$ cat src/rtl/reservation_station_bank_pkg.sv
// Shared types and defaults for the multi-entry reservation station and its
// oldest-ready selector.
package reservation_station_bank_pkg;

  localparam int ROB_TAG_BITS   = 5;
  localparam int RS_ENTRIES_DEF = 4;
  localparam int XLEN_DEF       = 32;

  typedef enum logic [3:0] {
    ALU_ADD  = 4'h0,
    ALU_SUB  = 4'h1,
    ALU_SLT  = 4'h2,
    ALU_SLTU = 4'h3,
    ALU_AND  = 4'h4,
    ALU_OR   = 4'h5,
    ALU_XOR  = 4'h6,
    ALU_SLL  = 4'h7,
    ALU_SRL  = 4'h8,
    ALU_SRA  = 4'h9
  } ALU_FUNC;

  typedef struct packed {
    logic [XLEN_DEF-1:0]     npc;
    logic [XLEN_DEF-1:0]     inst;
    ALU_FUNC                 alu_func;
    logic [ROB_TAG_BITS-1:0] rob_tag;
    logic [XLEN_DEF-1:0]     opa;
    logic [XLEN_DEF-1:0]     opb;
    logic                    opa_valid;
    logic                    opb_valid;
  } RS_DISPATCH_PACKET;

  typedef struct packed {
    logic                    valid;
    logic [XLEN_DEF-1:0]     opa;
    logic [XLEN_DEF-1:0]     opb;
    logic                    opa_valid;
    logic                    opb_valid;
    logic [ROB_TAG_BITS-1:0] opa_tag;
    logic [ROB_TAG_BITS-1:0] opb_tag;
    logic [ROB_TAG_BITS-1:0] rob_tag;
    ALU_FUNC                 alu_func;
    logic [XLEN_DEF-1:0]     npc;
    logic [XLEN_DEF-1:0]     inst;
  } RS_ENTRY;

  typedef struct packed {
    logic [XLEN_DEF-1:0]     opa;
    logic [XLEN_DEF-1:0]     opb;
    logic [XLEN_DEF-1:0]     npc;
    logic [XLEN_DEF-1:0]     inst;
    ALU_FUNC                 alu_func;
    logic [ROB_TAG_BITS-1:0] tag;
  } RS_ISSUE_PACKET;

endpackage

$ cat src/rtl/reservation_station_bank_select.sv
// Combinational age-matrix pick: grants the ready entry that no other ready
// entry is older than. i_age[i][j]=1 means entry j is older than entry i.
module rs_oldest_select #(
  parameter int RS_ENTRIES = 4
) (
  input  logic [RS_ENTRIES-1:0]                 i_ready,
  input  logic [RS_ENTRIES-1:0][RS_ENTRIES-1:0] i_age,
  output logic [RS_ENTRIES-1:0]                 o_grant,
  output logic                                  o_any
);

  always_comb begin
    o_grant = '0;
    for (int i = 0; i < RS_ENTRIES; i++) begin
      o_grant[i] = i_ready[i];
      for (int j = 0; j < RS_ENTRIES; j++) begin
        if ((j != i) && i_ready[j] && i_age[i][j]) begin
          o_grant[i] = 1'b0;
        end
      end
    end
  end

  assign o_any = |i_ready;

endmodule

$ cat src/rtl/reservation_station_bank.sv
// Multi-entry reservation station: allocates lowest free slot, wakes operands
// from the CDB, and issues the oldest ready entry under valid/ready.
module reservation_station_bank
  import reservation_station_bank_pkg::*;
#(
  parameter int RS_ENTRIES = RS_ENTRIES_DEF,
  parameter int XLEN       = 32,
  parameter int TAG_W      = ROB_TAG_BITS
) (
  input  logic                        clock,
  input  logic                        reset,
  input  logic                        dispatch_valid,
  input  logic [XLEN-1:0]             dispatch_npc,
  input  logic [XLEN-1:0]             dispatch_inst,
  input  ALU_FUNC                     dispatch_alu_func,
  input  logic [TAG_W-1:0]            dispatch_rob_tag,
  input  logic [XLEN-1:0]             dispatch_opa,
  input  logic [XLEN-1:0]             dispatch_opb,
  input  logic                        dispatch_opa_valid,
  input  logic                        dispatch_opb_valid,
  input  logic                        cdb_valid,
  input  logic [TAG_W-1:0]            cdb_tag,
  input  logic [XLEN-1:0]             cdb_value,
  input  logic                        issue_ready,
  input  logic                        rs_clear,
  output logic                        issue_valid,
  output logic [XLEN-1:0]             issue_opa,
  output logic [XLEN-1:0]             issue_opb,
  output logic [XLEN-1:0]             issue_npc,
  output logic [XLEN-1:0]             issue_inst,
  output ALU_FUNC                     issue_alu_func,
  output logic [TAG_W-1:0]            issue_tag,
  output logic                        rs_full,
  output logic [$clog2(RS_ENTRIES):0] rs_free_count
);

  localparam int IDX_W = $clog2(RS_ENTRIES);
  localparam int CNT_W = IDX_W + 1;

  logic [RS_ENTRIES-1:0]                 r_valid, r_opa_valid, r_opb_valid;
  logic [RS_ENTRIES-1:0][RS_ENTRIES-1:0] r_age;
  logic [XLEN-1:0]  r_opa [RS_ENTRIES];
  logic [XLEN-1:0]  r_opb [RS_ENTRIES];
  logic [TAG_W-1:0] r_opa_tag [RS_ENTRIES];
  logic [TAG_W-1:0] r_opb_tag [RS_ENTRIES];
  logic [TAG_W-1:0] r_rob_tag [RS_ENTRIES];
  ALU_FUNC          r_func [RS_ENTRIES];
  logic [XLEN-1:0]  r_npc [RS_ENTRIES];
  logic [XLEN-1:0]  r_inst [RS_ENTRIES];

  logic [RS_ENTRIES-1:0]                 w_valid_nxt, w_opa_valid_nxt, w_opb_valid_nxt;
  logic [RS_ENTRIES-1:0][RS_ENTRIES-1:0] w_age_nxt;
  logic [XLEN-1:0]  w_opa_nxt [RS_ENTRIES];
  logic [XLEN-1:0]  w_opb_nxt [RS_ENTRIES];
  logic [TAG_W-1:0] w_opa_tag_nxt [RS_ENTRIES];
  logic [TAG_W-1:0] w_opb_tag_nxt [RS_ENTRIES];
  logic [TAG_W-1:0] w_rob_tag_nxt [RS_ENTRIES];
  ALU_FUNC          w_func_nxt [RS_ENTRIES];
  logic [XLEN-1:0]  w_npc_nxt [RS_ENTRIES];
  logic [XLEN-1:0]  w_inst_nxt [RS_ENTRIES];

  logic [RS_ENTRIES-1:0] w_ready, w_grant, w_free_vec;
  logic                  w_any, w_dispatch, w_found;
  logic [IDX_W-1:0]      w_alloc_idx;
  logic [CNT_W-1:0]      w_free_cnt;
  logic                  w_disp_opa_hit, w_disp_opb_hit;

  // Selection sees registered state only; a flush masks everything out.
  assign w_ready = r_valid & r_opa_valid & r_opb_valid & {RS_ENTRIES{~rs_clear}};

  rs_oldest_select #(.RS_ENTRIES(RS_ENTRIES)) u_select (
    .i_ready (w_ready),
    .i_age   (r_age),
    .o_grant (w_grant),
    .o_any   (w_any)
  );

  assign issue_valid = w_any;
  assign w_free_vec  = w_grant & {RS_ENTRIES{issue_ready}};

  always_comb begin
    issue_opa      = '0;
    issue_opb      = '0;
    issue_npc      = '0;
    issue_inst     = '0;
    issue_alu_func = ALU_ADD;
    issue_tag      = '0;
    for (int i = 0; i < RS_ENTRIES; i++) begin
      if (w_grant[i]) begin
        issue_opa      = r_opa[i];
        issue_opb      = r_opb[i];
        issue_npc      = r_npc[i];
        issue_inst     = r_inst[i];
        issue_alu_func = r_func[i];
        issue_tag      = r_rob_tag[i];
      end
    end
  end

  always_comb begin
    w_free_cnt = CNT_W'(RS_ENTRIES);
    for (int i = 0; i < RS_ENTRIES; i++) begin
      if (r_valid[i]) w_free_cnt = w_free_cnt - 1'b1;
    end
  end

  assign rs_free_count = w_free_cnt;
  assign rs_full       = (w_free_cnt == '0);

  always_comb begin
    w_alloc_idx = '0;
    w_found     = 1'b0;
    for (int i = 0; i < RS_ENTRIES; i++) begin
      if (!r_valid[i] && !w_found) begin
        w_alloc_idx = IDX_W'(i);
        w_found     = 1'b1;
      end
    end
  end

  assign w_dispatch     = dispatch_valid && !rs_full && !rs_clear;
  assign w_disp_opa_hit = cdb_valid && (cdb_tag == dispatch_opa[TAG_W-1:0]);
  assign w_disp_opb_hit = cdb_valid && (cdb_tag == dispatch_opb[TAG_W-1:0]);

  // Next state: issue free, CDB wakeup, dispatch write, then flush override.
  always_comb begin
    w_valid_nxt     = r_valid & ~w_free_vec;
    w_opa_valid_nxt = r_opa_valid;
    w_opb_valid_nxt = r_opb_valid;
    w_age_nxt       = r_age;
    w_opa_nxt       = r_opa;
    w_opb_nxt       = r_opb;
    w_opa_tag_nxt   = r_opa_tag;
    w_opb_tag_nxt   = r_opb_tag;
    w_rob_tag_nxt   = r_rob_tag;
    w_func_nxt      = r_func;
    w_npc_nxt       = r_npc;
    w_inst_nxt      = r_inst;
    for (int i = 0; i < RS_ENTRIES; i++) begin
      if (r_valid[i] && !r_opa_valid[i] && cdb_valid && (r_opa_tag[i] == cdb_tag)) begin
        w_opa_valid_nxt[i] = 1'b1;
        w_opa_nxt[i]       = cdb_value;
      end
      if (r_valid[i] && !r_opb_valid[i] && cdb_valid && (r_opb_tag[i] == cdb_tag)) begin
        w_opb_valid_nxt[i] = 1'b1;
        w_opb_nxt[i]       = cdb_value;
      end
      for (int k = 0; k < RS_ENTRIES; k++) begin
        if (w_free_vec[k]) w_age_nxt[i][k] = 1'b0;
      end
    end
    if (w_dispatch) begin
      w_valid_nxt[w_alloc_idx]     = 1'b1;
      w_age_nxt[w_alloc_idx]       = r_valid & ~w_free_vec;
      w_opa_valid_nxt[w_alloc_idx] = dispatch_opa_valid || w_disp_opa_hit;
      w_opb_valid_nxt[w_alloc_idx] = dispatch_opb_valid || w_disp_opb_hit;
      w_opa_nxt[w_alloc_idx]       = (!dispatch_opa_valid && w_disp_opa_hit) ? cdb_value : dispatch_opa;
      w_opb_nxt[w_alloc_idx]       = (!dispatch_opb_valid && w_disp_opb_hit) ? cdb_value : dispatch_opb;
      w_opa_tag_nxt[w_alloc_idx]   = dispatch_opa[TAG_W-1:0];
      w_opb_tag_nxt[w_alloc_idx]   = dispatch_opb[TAG_W-1:0];
      w_rob_tag_nxt[w_alloc_idx]   = dispatch_rob_tag;
      w_func_nxt[w_alloc_idx]      = dispatch_alu_func;
      w_npc_nxt[w_alloc_idx]       = dispatch_npc;
      w_inst_nxt[w_alloc_idx]      = dispatch_inst;
    end
    if (rs_clear) begin
      w_valid_nxt     = '0;
      w_opa_valid_nxt = '0;
      w_opb_valid_nxt = '0;
      w_age_nxt       = '0;
    end
  end

  always_ff @(posedge clock or posedge reset) begin
    if (reset) begin
      r_valid     <= '0;
      r_opa_valid <= '0;
      r_opb_valid <= '0;
      r_age       <= '0;
    end else begin
      r_valid     <= w_valid_nxt;
      r_opa_valid <= w_opa_valid_nxt;
      r_opb_valid <= w_opb_valid_nxt;
      r_age       <= w_age_nxt;
    end
  end

  // Payload is only observed through a valid grant, so it carries no reset.
  always_ff @(posedge clock) begin
    r_opa     <= w_opa_nxt;
    r_opb     <= w_opb_nxt;
    r_opa_tag <= w_opa_tag_nxt;
    r_opb_tag <= w_opb_tag_nxt;
    r_rob_tag <= w_rob_tag_nxt;
    r_func    <= w_func_nxt;
    r_npc     <= w_npc_nxt;
    r_inst    <= w_inst_nxt;
  end

endmodule

$ cat config.mk
export PLATFORM = asap7
export DESIGN_NAME = reservation_station_bank
export DESIGN_NICKNAME = d
export VERILOG_FILES = /design/src/rtl/reservation_station_bank_pkg.sv /design/src/rtl/reservation_station_bank_select.sv /design/src/rtl/reservation_station_bank.sv
export SDC_FILE = /design/constraint.sdc
export NUM_CORES = 1
export LEC_CHECK = 0
export BUFFER_PORTS_ARGS = -buffer_cell BUFx2_ASAP7_75t_R
export CAP_MARGIN = 25
export CORE_ASPECT_RATIO = 1.2
export CORE_MARGIN = 0.5
export CORE_UTILIZATION = 50
export CORNER = WC
export CTS_BUF_LIST = BUFx16f_ASAP7_75t_R
export DETAILED_ROUTE_END_ITERATION = 10
export GPL_TIMING_DRIVEN = 1
export PLACE_DENSITY = 0.71
export SLEW_MARGIN = 10
export SYNTH_ARGS = -nofsm -noshare
export SYNTH_HDL_FRONTEND = slang
export SYNTH_HIERARCHICAL = 1
export SYNTH_MINIMUM_KEEP_SIZE = 0
export SYNTH_SLANG_ARGS = --single-unit
$ cat constraint.sdc
# times in ps, capacitances in fF
create_clock -name clock -period 745 [get_ports clock]
set_input_delay 111.75 -clock clock [delete_from_list [all_inputs] [get_ports clock]]
set_output_delay 111.75 -clock clock [all_outputs]
set_load 0.5 [all_outputs]
# [After elaboration in Yosys (flattened, before gate mapping)]
# Cells that the tools add are included.
[op_classes] bitwise=9 n_addsub=3 order_cmp=4 n_reduce_logical=68 n_mux=111 eq_ne=10
[op_table] cell="32-bit two-way mux" count=27
[op_table] cell="128-bit bitwise mux" count=4
[op_table] cell="128-bit two-way mux" count=2
[op_table] cell="32-bit demux with 2-bit select" count=1
[op_table] cell="20-bit bitwise mux" count=3
[op_table] cell="5-bit == test" count=10
[op_table] cell="4-bit two-way mux" count=12
[op_table] cell="1-bit logical AND" count=47
[op_table] cell="1-bit two-way mux" count=41
[op_table] cell="16-bit bitwise mux" count=2
[op_table] cell="16-bit two-way mux" count=2
[op_table] cell="5-bit two-way mux" count=5
[op_table] cell="4-bit bitwise AND" count=5
[op_table] cell="1-bit zero test" count=17
[op_table] cell="4-bit demux with 2-bit select" count=2
[op_table] cell="3-bit two-way mux" count=4
[op_table] cell="5-bit demux with 2-bit select" count=1
[op_table] cell="3-bit by 1-bit subtractor with 3-bit output, second input constant" count=3
[op_table] cell="4-bit bitwise mux" count=2
[op_table] cell="2-bit two-way mux" count=2
[op_table] cell="4-bit inverter" count=1
[op_table] cell="4-bit OR" count=1
[op_table] cell="4-bit OR reduction" count=1
[op_table] cell="3-bit greater-or-equal comparator, second input constant" count=1
[op_table] cell="8 further kinds" count=9
[word_totals] output_inout_bits=142 ff_bits=616 input_bits=182

# [Depth between registers and ports, before layout]
# Gate-level depths: netlist (run 1).
[depth] ltp_word=16 ltp_mapped=13

# [Modules after synthesis]
# The synthesis (run 1) kept the hierarchy.
[by_module_without_submodules] module="reservation_station_bank" area_each_um2=415.151 instances=1 cells_each=3097 seq_area_each_um2=182.075
[by_module_without_submodules] module="rs_oldest_select" area_each_um2=1.400 instances=1 cells_each=13 seq_area_each_um2=0.000

# [Worst setup path after synthesis (run 1)]
# OpenSTA, ideal clock, no wires.
[synth_path] kind="input-to-output" from="in rs_clear" to="out issue_inst[10]" slack_ps=-20.5 stages=12 t_required_ps=633.2 t_arrival_ps=653.8 path_buffers=5 cell_sequence="BUFx2 BUFx2 OR4x1 INVx1 AND3x1 BUFx2 BUFx2 BUFx2 NOR2x1 AO221x1 OA211x2 AO21x1"
[synth_between] elab_cells_between_ends=30
[synth_rtl] element="start, declared" line_no="reservation_station_bank.sv:25" text="input logic rs_clear,"
[synth_rtl] element="1-bit inverter" line_no="reservation_station_bank.sv:69" text="assign w_ready = r_valid & r_opa_valid & r_opb_valid & {RS_ENTRIES{~rs_clear}};"
[synth_rtl] element="4-bit bitwise AND" line_no="reservation_station_bank.sv:69"
[synth_rtl] element="net w_ready[1]" line_no="reservation_station_bank.sv:62" text="logic [RS_ENTRIES-1:0] w_ready, w_grant, w_free_vec;"
[synth_rtl] element="1-bit two-way mux (3 in series)" line_no="reservation_station_bank_select.sv:17" text="if ((j != i) && i_ready[j] && i_age[i][j]) begin"
[synth_rtl] element="net w_grant[1]" line_no="reservation_station_bank.sv:62"
[synth_rtl] element="32-bit two-way mux (3 in series)" line_no="reservation_station_bank.sv:89" text="if (w_grant[i]) begin"
[synth_rtl] element="end, declared" line_no="reservation_station_bank.sv:30" text="output logic [XLEN-1:0] issue_inst,"
# The timed path passes the listed nets, and every way through them passes these cells.

# [Worst setup path after layout (run 1)]
[layout_path] from="reg r_valid[1]" to="out issue_opb[21]"
[layout_between] elab_chain_len=11 elab_cells_between_ends=20
[layout_rtl] element="start, declared" line_no="reservation_station_bank.sv:40" text="logic [RS_ENTRIES-1:0] r_valid, r_opa_valid, r_opb_valid;"
[layout_rtl] element="start signal, assigned" line_no="reservation_station_bank.sv:181" text="r_valid <= w_valid_nxt;"
[layout_rtl] element="4-bit bitwise AND (3 in series)" line_no="reservation_station_bank.sv:69"
[layout_rtl] element="net w_ready[1]" line_no="reservation_station_bank.sv:62"
[layout_rtl] element="1-bit logical AND" line_no="reservation_station_bank_select.sv:17"
[layout_rtl] element="1-bit two-way mux (3 in series)" line_no="reservation_station_bank_select.sv:17"
[layout_rtl] element="net w_grant[0]" line_no="reservation_station_bank.sv:62"
[layout_rtl] element="32-bit two-way mux (4 in series)" line_no="reservation_station_bank.sv:89"
[layout_rtl] element="end, declared" line_no="reservation_station_bank.sv:28" text="output logic [XLEN-1:0] issue_opb,"
# The timed path passes the listed nets, and every way through them passes these cells.

==> impl_results.md, run 1 <==
* Area of the die at approximately 890 µm²
* Final weighted congestion in routability-driven placement at 0.5818
* Cts bufs inserted at 35
* Share of post-route cells with drive strength above 1 at 0.3623
* Start of the worst register-to-register path: r_valid[0]$_DFF_PP0_
* Num rows at between 100 and 150
* ANT nets after route at 0
* WHS Path Cells at 2
* Fraction of the cycle the final worst path needs at 1.027
* Skew-Pair Late Insertion Delay at between 100 and 150 ps
* Setup slack after layout at -20.46 ps
* Peak supply drop at roughly 2400 µV
* Number of endpoints failing setup at the final stage at 136
* Yosys Warn Count at 33
* Total Wirelength at roughly 11000 µm
* Detailed router's first-iteration violation count at 1008
* Post-route worst hold slack at around 32 ps
* Data required time at the worst endpoint at 633 ps
* Clk pin slew, worst setup/hold paths at ~24 ps
* Max_slew headroom at 0.1318
* CTS Hold Buffers Added at 0
* Clock Sinks at just over 600
* Largest net degree at the start of global routing at 86
* Aggregate global-route resource usage at 0.1447
* Areal power density over the cells at roughly 4500 nW/µm²
* Number of diodes at 0
* Detailed placer's ending HPWL at ~6700 µm
* Clock root buffer master: BUFx16f_ASAP7_75t_R
* Startpoint of the most critical hold path: rs_clear
* Die Span Y at roughly 33 µm
* Worst Setup Path Type: flip-flop to output port
* Via-to-Cell Ratio at between 8 and 9
* Routed len/inst at 3.054 µm
* Count of pins on the block boundary at between 300 and 400
* Transition time at the pin with the least slew margin at 277.8 ps
* Final net count at ~3500
* Setup slack after placement at between 7 and 8 ps
* Data arrival time of the critical path at ~650 ps
* Worst-case clock buffer depth at 3
* Core Area at between 800 and 900 µm²
* Final worst path period need at 765.5 ps
* Run status: complete, but fails checks
* TNS Setup at -1436 ps
* Final design area excluding fillers at 455.4 µm²
* Maximum level of the CTS H-tree at 2
* Layout-stage area growth over the synthesis result at 9.902%
* CTS tree: done
* Hold Violations, Final at 0
* Netlist area before placement at between 400 and 500 µm²
* Crit-path max FO at 33
* M3 Routed Length at 5362 µm
* Startpoint of the most critical setup path: r_valid[1]$_DFF_PP0_
* Setup Skew at roughly 9.5 ps
* M4 layer wire length in the routed design at 1597 µm
* Die width at roughly 27 µm
* Most used cells in the layout excluding fill and tap cells: DFFHQNx1_ASAP7_75t_R, INVx1_ASAP7_75t_R, AO21x1_ASAP7_75t_R
* Failing checks: setup timing
* Worst reg-to-reg path cell count at 6
* Most common cell after layout, fill and taps aside: DFFHQNx1_ASAP7_75t_R
* Number of remaining DRC errors at 0
* Total via count after detailed routing at approximately 32000
* Detailed-routing wirelength on M2 at between 3000 and 4000 µm
* Synth Area per Inst at around 0.13 µm²
* First-pass DRT Iterations at 5
* Worst Setup End Kind: output port
* Maximum capacitance violations at 0
* Initial core utilization at 0.5051
* Reported leakage power at between 6000 and 7000 nW
* Worst hold-check path type: input pin to flip-flop
* Placed inst area at roughly 430 µm²
* Highest attainable clock frequency at 1306 MHz
* Number of slew-limit violations in the final report at 0
* Global-route wire length before repair at approximately 16000 µm
* Final cell utilization of the core at 0.5551
* Port buffer count at 323
* CP startpoint kind: flip-flop
* Mapped Cells at a little over 3000
* Global-route congestion overflow total at 0
* Vias in the first global route at roughly 29000
* Setup repair after global routing missed its margin: true
## power breakdown
part	switching [W]	total, W	internal, W
sequential	0.0000672	0.00110	0.00103
clock	0.000268	0.000548	0.000280
combinational	0.000171	0.000403	0.000228
## path summary, 6_finish.rpt
path                                            end  slack (ps)
setup reg to reg                  r_opb[25]$_DFF_P_         158
setup / recovery                      issue_opb[21]         -20
min in group asynchronous       r_age[12]$_DFF_PP0_          69
hold / removal             r_opb_valid[2]$_DFF_PP0_          32
max in group asynchronous        r_age[1]$_DFF_PP0_         629
hold reg to reg                 r_age[13]$_DFF_PP0_          85
## sequential cells by signal, indices dropped and copies added, names as in the netlist, 16 cells and up
register	flops
r_opa	128
r_rob_tag	20
r_inst	128
r_opb_tag	20
r_func	16
r_opb	128
r_opa_tag	20
r_npc	128
## final cells by class
| cell class | count | area [µm²] |
|---|---|---|
| fillers | 3939 | 364.9 |
| flip-flops and latches | 612 | 180.6 |
| tie cells | 24 | 1.050 |
| clock inverters | 19 | 1.094 |
| clock buffers | 38 | 12.19 |
| multi-input cells | 1675 | 188.5 |
| repair buffers | 434 | 40.69 |
| well taps | 291 | 8.486 |
| inverters | 516 | 22.76 |
## critical path, cell delays in order (launching register included)
cell	delay, ps
DFFASRHQNx1_ASAP7_75t_R	97
OR4x1_ASAP7_75t_R	60
INVx1_ASAP7_75t_R	23
BUFx3_ASAP7_75t_R	36
NAND2x1_ASAP7_75t_R	17
AND3x4_ASAP7_75t_R	56
BUFx16f_ASAP7_75t_R	41
AO221x1_ASAP7_75t_R	61
OA211x2_ASAP7_75t_R	55
AO21x1_ASAP7_75t_R	42
BUFx3_ASAP7_75t_R	32
## per-layer routing
metal  vias up  global-route usage
M1       11290                   -
M7           -                   0
M2       17190              0.3327
M5           4             0.02909
M3        2699              0.3005
M6           0                   0
M4         321             0.04219
## through the flow
| stage | cells | total power (W) |
|---|---|---|
| after floorplan | 3117 | 0.001461 |
| after global placement | 3531 | 0.001510 |
| after detailed placement | 3531 | 0.001521 |
| after CTS | 3607 | 0.002049 |
| after global routing | 3609 | 0.002100 |
| final | 3609 | 0.002052 |
## timing repair
item	4_1_cts	5_1_grt
setup endpoints to repair	137	137
setup buffers	12	0
gates resized for setup	128	41
pin swaps	35	7
cloned	7	2
No activity file was read; power rests on OpenSTA's default activity.
==> run 2, diff against run 1 <==
CELL_PAD_IN_SITES_DETAIL_PLACEMENT = 1   (was not set)
CELL_PAD_IN_SITES_GLOBAL_PLACEMENT = 2   (was not set)
CORE_UTILIZATION = 36   (was 50)
PLACE_DENSITY = 0.75   (was 0.71)
==> impl_results.md, run 2 (synthesis gave the netlist of run 1 again) <==
* Run status: complete, but fails checks
* Failing checks: setup timing
* Setup Skew at 12.10 ps (+2.584 ps)
* Core Area at 1143 µm² (+39%)
* Aggregate global-route resource usage at 0.1185 (-0.02617)
* Setup slack after placement at 11.29 ps (+3.361 ps)
* Worst-case clock buffer depth at 3 (unchanged)
* Worst hold-check path type: input pin to flip-flop
* Die width at 31.97 µm (+17%)
* Worst Setup End Kind: output port
* Final net count at 3516 (+1.0%)
* Setup slack after layout at -23.26 ps (-2.805 ps)
* M2 Track Usage GR at 0.2617 (-0.07101)
* Cts bufs inserted at 36 (+2.9%)
* Peak supply drop at 1628 µV (-31%)
* Die Span Y at 38.16 µm (+17%)
* M3 Resource Use GR at 0.2622 (-0.03825)
* Vias in the first global route at 29940 (+4.8%)
* Clock root buffer master: BUFx16f_ASAP7_75t_R
* Number of diodes at 0 (unchanged)
* Hold Violations, Final at 0 (unchanged)
* Num rows at 137 (+18%)
* CTS tree: done
* Most crowded layer after global routing: M3
* Global-route congestion overflow total at 0 (unchanged)
* Final worst path period need at 768.3 ps (+2.805 ps)
* Initial core utilization at 0.3626 (-0.1425)
* Post-route worst hold slack at 32.55 ps (+0.1689 ps)
* CP startpoint kind: flip-flop
* ANT nets after route at 0 (unchanged)
* Count of pins on the block boundary at 324 (unchanged)
* Filler cell count at 6663 (+69%)
* Max_slew headroom at 0.2247 (+0.09286)
* Routed len/inst at 3.418 µm (+12%)
* Number of endpoints failing setup at the final stage at 136 (unchanged)
* Detailed placer's ending HPWL at 7921 µm (+18%)
* Most common cell after layout, fill and taps aside: DFFHQNx1_ASAP7_75t_R
* Total Wirelength at 12650 µm (+15%)
* Worst Setup Path Type: flip-flop to output port
* Clock Sinks at 612 (unchanged)
* Via-to-Cell Ratio at 8.669 (-0.70%)
* Final weighted congestion in routability-driven placement at 0.5631 (-3.2%)
* CTS Hold Buffers Added at 0 (unchanged)
* Global-route wire length before repair at 18020 µm (+10%)
* Reported leakage power at 6399 nW (+3.1%)
* TNS Setup at -1870 ps (-433.7 ps)
* Clk pin slew, worst setup/hold paths at 23 ps (about the same)
* Data required time at the worst endpoint at 633 ps (about the same)
* Crit-path max FO at 13 (-61%)
* Skew-Pair Late Insertion Delay at 110 ps (+2 ps)
* Detailed router's first-iteration violation count at 979 (-2.9%)
* Final design area excluding fillers at 461.7 µm² (+1.4%)
* Highest attainable clock frequency at 1302 MHz (-0.37%)
* Transition time at the pin with the least slew margin at 248.1 ps (-29.71 ps)
* Setup repair after global routing missed its margin: true
* Data arrival time of the critical path at 657 ps (+3 ps)
* First-pass DRT Iterations at 7 (+2)
* Port buffer count at 323 (unchanged)
* Global routing M4 resource utilization at 0.02734 (-0.01484)
* Placed inst area at 438.3 µm² (+0.87%)
* Most used cells in the layout excluding fill and tap cells: DFFHQNx1_ASAP7_75t_R, INVx1_ASAP7_75t_R, AO21x1_ASAP7_75t_R
* Area of the die at 1220 µm² (+37%)
* Total via count after detailed routing at 32080 (+1.8%)
* Largest net degree at the start of global routing at 78 (-9.3%)
* Maximum capacitance violations at 0 (unchanged)
* Share of post-route cells with drive strength above 1 at 0.3712 (+0.008898)
* Fraction of the cycle the final worst path needs at 1.031 (+0.003766)
* Layout-stage area growth over the synthesis result at 11.43%
* Number of slew-limit violations in the final report at 0 (unchanged)
* Number of remaining DRC errors at 0 (unchanged)
* Maximum level of the CTS H-tree at 2 (unchanged)
* Areal power density over the cells at 4472 nW/µm² (-0.76%)
* Final Power at 0.002065 W (+0.62%)
## run 2: critical path, cell delays in order, from the launching register on
cell and delay, ps:
DFFASRHQNx1_ASAP7_75t_R 98, OR4x1_ASAP7_75t_R 66, INVx2_ASAP7_75t_R 17, AND3x4_ASAP7_75t_R 62, BUFx6f_ASAP7_75t_R 51, BUFx6f_ASAP7_75t_R 47
NOR2x1_ASAP7_75t_R 23, AO221x1_ASAP7_75t_R 45, OA211x2_ASAP7_75t_R 56, AO21x1_ASAP7_75t_R 39, BUFx2_ASAP7_75t_R 32
## run 2: final timing paths
kind                                               start                  endpoint  slack [ps]  cells after the start
worst max-delay path            r_opa_valid[1]$_DFF_PP0_              issue_opb[6]         -23                     10
max in group asynchronous                          reset        r_age[2]$_DFF_PP0_         629                      3
worst min register to register       r_age[13]$_DFF_PP0_       r_age[13]$_DFF_PP0_          86                      1
worst max register to register      r_valid[0]$_DFF_PP0_        r_opb[111]$_DFF_P_         179                      6
min in group asynchronous                          reset      r_valid[0]$_DFF_PP0_          68                      3
worst min-delay path                            rs_clear  r_opb_valid[2]$_DFF_PP0_          33                      2
## run 2: routing by layer
layer  part of all wire  wire (µm)
M7                    0          0
M6             0.000079          1
M5                0.024        309
M4                0.090       1136
M3                 0.51       6485
M2                 0.37       4712
## run 2: layout make-up
| cell class | count | area, µm² | share of cell area |
|---|---|---|---|
| Clock buffer | 37 | 11.87 | 0.02571 |
| Clock inverter | 24 | 1.823 | 0.003947 |
| Sequential cell | 612 | 180.6 | 0.3911 |
| Multi-Input combinational cell | 1675 | 188.4 | 0.4080 |
| Tie cell | 24 | 1.050 | 0.002274 |
| Timing Repair Buffer | 469 | 45.27 | 0.09805 |
| Inverter | 516 | 22.74 | 0.04926 |
| Tap cell | 343 | 10.00 | 0.02166 |
## run 2: stage by stage
step,util,instances
2_1_floorplan,-,3117
3_3_place_gp,0.3836,3604
3_5_place_dp,0.3836,3604
4_1_cts,0.4011,3686
5_1_grt,0.4041,3700
6_report,0.4041,3700
## run 2: what timing repair did
action / 4_1_cts / 5_1_grt
pin swaps: 77 / 22
setup buffers: 13 / 2
gates resized for setup: 133 / 44
cloned: 8 / 11
setup endpoints to repair: 137 / 137
## run 2: power by group
| group | internal, W | leakage [nW] | switching (W) |
|---|---|---|---|
| combinational | 0.000229 | 4370 | 0.000174 |
| sequential | 0.00103 | 1740 | 0.0000680 |
| clock | 0.000276 | 284 | 0.000279 |
==> run 3, diff against run 2 <==
CORE_ASPECT_RATIO = 1.25   (was 1.2)
SKIP_CTS_REPAIR_TIMING = 1   (was not set)
==> impl_results.md, run 3 (synthesis gave the netlist of run 1 again) <==
* Die width at 31.34 µm (-2.0%)
* Worst reg-to-reg path cell count at 6 (unchanged)
* Failing checks: setup timing
* Data arrival time of the critical path at 662 ps (+5 ps)
* Crit path buffers/inverters at 4 (unchanged)
* Placed inst area at 438.4 µm² (about the same)
* First-pass DRT Iterations at 4 (-3)
* Areal power density over the cells at 4567 nW/µm² (+2.1%)
* Setup repair after global routing missed its margin: true
* Aggregate global-route resource usage at 0.1183 (-0.0001907)
* Setup slack after layout at -28.51 ps (-5.246 ps)
* Final design area excluding fillers at 454.9 µm² (-1.5%)
* Transition time at the pin with the least slew margin at 275.2 ps (+27.11 ps)
* Cts bufs inserted at 37 (+2.8%)
* Setup slack after placement at -2.273 ps (-13.57 ps)
* Worst Setup End Kind: output port
* Global-route congestion overflow total at 0 (unchanged)
* Worst path depth at 10 (unchanged)
* Skew-Pair Late Insertion Delay at 107 ps (-3 ps)
* Clock root buffer master: BUFx16f_ASAP7_75t_R
* CP startpoint kind: flip-flop
* WHS Path Cells at 2 (unchanged)
* Number of slew-limit violations in the final report at 0 (unchanged)
* Clock Sinks at 612 (unchanged)
* Port buffer count at 323 (unchanged)
* Reported leakage power at 6016 nW (-6.0%)
* Final weighted congestion in routability-driven placement at 0.5524 (-1.9%)
* Count of pins on the block boundary at 324 (unchanged)
* Worst hold-check path type: input pin to flip-flop
* Global routing M4 resource utilization at 0.02672 (-0.0006195)
* Total via count after detailed routing at 31980 (-0.32%)
* Maximum level of the CTS H-tree at 2 (unchanged)
* Detailed-routing wirelength on M2 at 4621 µm (-1.9%)
* CTS tree: done
* Global-route wire length before repair at 17930 µm (-0.48%)
* Clk pin slew, worst setup/hold paths at 23 ps (about the same)
* Area of the die at 1220 µm² (about the same)
* Detailed router's first-iteration violation count at 894 (-8.7%)
* Share of post-route cells with drive strength above 1 at 0.3666 (-0.004558)
* Core Area at 1145 µm² (+0.22%)
* Total Wirelength at 12480 µm (-1.3%)
* Number of remaining DRC errors at 0 (unchanged)
* Via-to-Cell Ratio at 8.672 (about the same)
* Number of diodes at 0 (unchanged)
* Delay-heaviest family, CP: compound AO/OA/AOI/OAI gates
* Crit-path max FO at 18 (+5)
* Highest attainable clock frequency at 1293 MHz (-0.68%)
* Layout-stage area growth over the synthesis result at 9.786%
* Crit-path most repeated cell: BUFx12f_ASAP7_75t_R
* Hold Violations, Final at 0 (unchanged)
* Data required time at the worst endpoint at 633 ps (about the same)
* Die Span Y at 38.93 µm (+2.0%)
* Final net count at 3493 (-0.65%)
* Largest net degree at the start of global routing at 78 (unchanged)
* Slowest-stage cell, CP: DFFASRHQNx1_ASAP7_75t_R
* Stage delay of the slowest cell on the critical path at 103 ps (+5 ps)
* Vias in the first global route at 29730 (-0.70%)
* Number of endpoints failing setup at the final stage at 136 (unchanged)
* Most crowded layer after global routing: M2
* Initial core utilization at 0.3618 (-0.0008126)
* Run status: complete, but fails checks
* Maximum capacitance violations at 0 (unchanged)
* Worst-case clock buffer depth at 3 (unchanged)
* Worst Setup Path Type: flip-flop to output port
* Most common cell after layout, fill and taps aside: DFFHQNx1_ASAP7_75t_R
* Most used cells in the layout excluding fill and tap cells: DFFHQNx1_ASAP7_75t_R, INVx1_ASAP7_75t_R, AO21x1_ASAP7_75t_R
* Routed len/inst at 3.384 µm (-0.97%)
* Fraction of the cycle the final worst path needs at 1.038 (+0.007042)
* Final worst path period need at 773.5 ps (+5.246 ps)
* Num rows at 140 (+2.2%)
* Setup Skew at 9.262 ps (-2.842 ps)
* M3 Resource Use GR at 0.2582 (-0.003999)
* Peak supply drop at 1619 µV (-0.52%)
* M2 Track Usage GR at 0.2660 (+0.004312)
* ANT nets after route at 0 (unchanged)
* Detailed placer's ending HPWL at 7998 µm (+0.97%)
* M3 Routed Length at 6339 µm (-2.3%)
* Max_slew headroom at 0.1400 (-0.08471)
* Worst-case register-to-register setup slack at 189 ps (+10 ps)
* M4 layer wire length in the routed design at 1183 µm (+4.1%)
* CP cell instances: OR4x1 -> INVx2 -> AOI22x1 -> AND3x2 -> BUFx12f -> BUFx12f -> AO221x1 -> OA211x2 -> AO21x1 -> BUFx2
==> run 3: changes by cell type in the layout (fill, tap and decap cells not counted), moves of 3 or more <==
cell,delta
BUFx2_ASAP7_75t_R,+58
BUFx3_ASAP7_75t_R,-51
BUFx12f_ASAP7_75t_R,-22
BUFx4f_ASAP7_75t_R,-5
AO21x1_ASAP7_75t_R,+3
AO21x2_ASAP7_75t_R,-3
BUFx5_ASAP7_75t_R,-3
==> run 3: worst paths after layout <==
kind | startpoint | end
max in group asynchronous | reset | r_age[9]$_DFF_PP0_
worst min register to register | r_age[4]$_DFF_PP0_ | r_age[4]$_DFF_PP0_
worst min-delay path | rs_clear | r_opb_valid[3]$_DFF_PP0_
worst max-delay path | r_opb_valid[1]$_DFF_PP0_ | issue_opa[22]
min in group asynchronous | reset | r_opb_valid[3]$_DFF_PP0_
worst max register to register | r_valid[0]$_DFF_PP0_ | r_inst[77]$_DFFE_PP_
==> run 3: final cells by class <==
class                           instances  area [µm²]
Clock inverter                         25       1.545
Multi-Input combinational cell       1675       188.3
Timing Repair Buffer                  445       37.88
Fill cell                            6673       690.2
Clock buffer                           39       12.51
Sequential cell                       612       180.6
Tap cell                              351       10.24
Tie cell                               24       1.050
Inverter                              516       22.77
==> run 3: worst register-to-register path, delay by kind of cell, from the launching register on <==
family	cells	stage delay, ps
simple gates	2	211
flops	1	95
buf+inv	3	199
compound gates	1	26
==> run 3: per-stage QoR <==
| stage | std cells | TNS (ps) | hold slack, ps | total power [W] | utilization |
|---|---|---|---|---|---|
| 3_5_place_dp | 3614 | -2.273 | 85.84 | 0.001528 | 0.3829 |
| 6_report | 3687 | -1825 | 42.01 | 0.002077 | 0.3972 |
| 4_1_cts | 3678 | -9536 | 30.83 | 0.002082 | 0.3951 |
| 5_1_grt | 3687 | -4713 | 33.18 | 0.002133 | 0.3972 |
| 3_3_place_gp | 3614 | -6.109 | 84.72 | 0.001516 | 0.3829 |
| 2_1_floorplan | 3117 | 0 | 80.63 | 0.001461 | - |
==> run 3: per-layer routing <==
| metal | share of wire | vias up |
|---|---|---|
| M1 | - | 11320 |
| M2 | 0.37 | 18330 |
| M3 | 0.51 | 2062 |
| M4 | 0.095 | 263 |
| M5 | 0.026 | 2 |
| M6 | 0.00048 | 0 |
| M7 | 0 | - |
==> run 3: power breakdown <==
group	switching, W	internal, W
logic	0.000174	0.000228
registers	0.0000686	0.00103
clock network	0.000278	0.000289
total	0.000521	0.00155
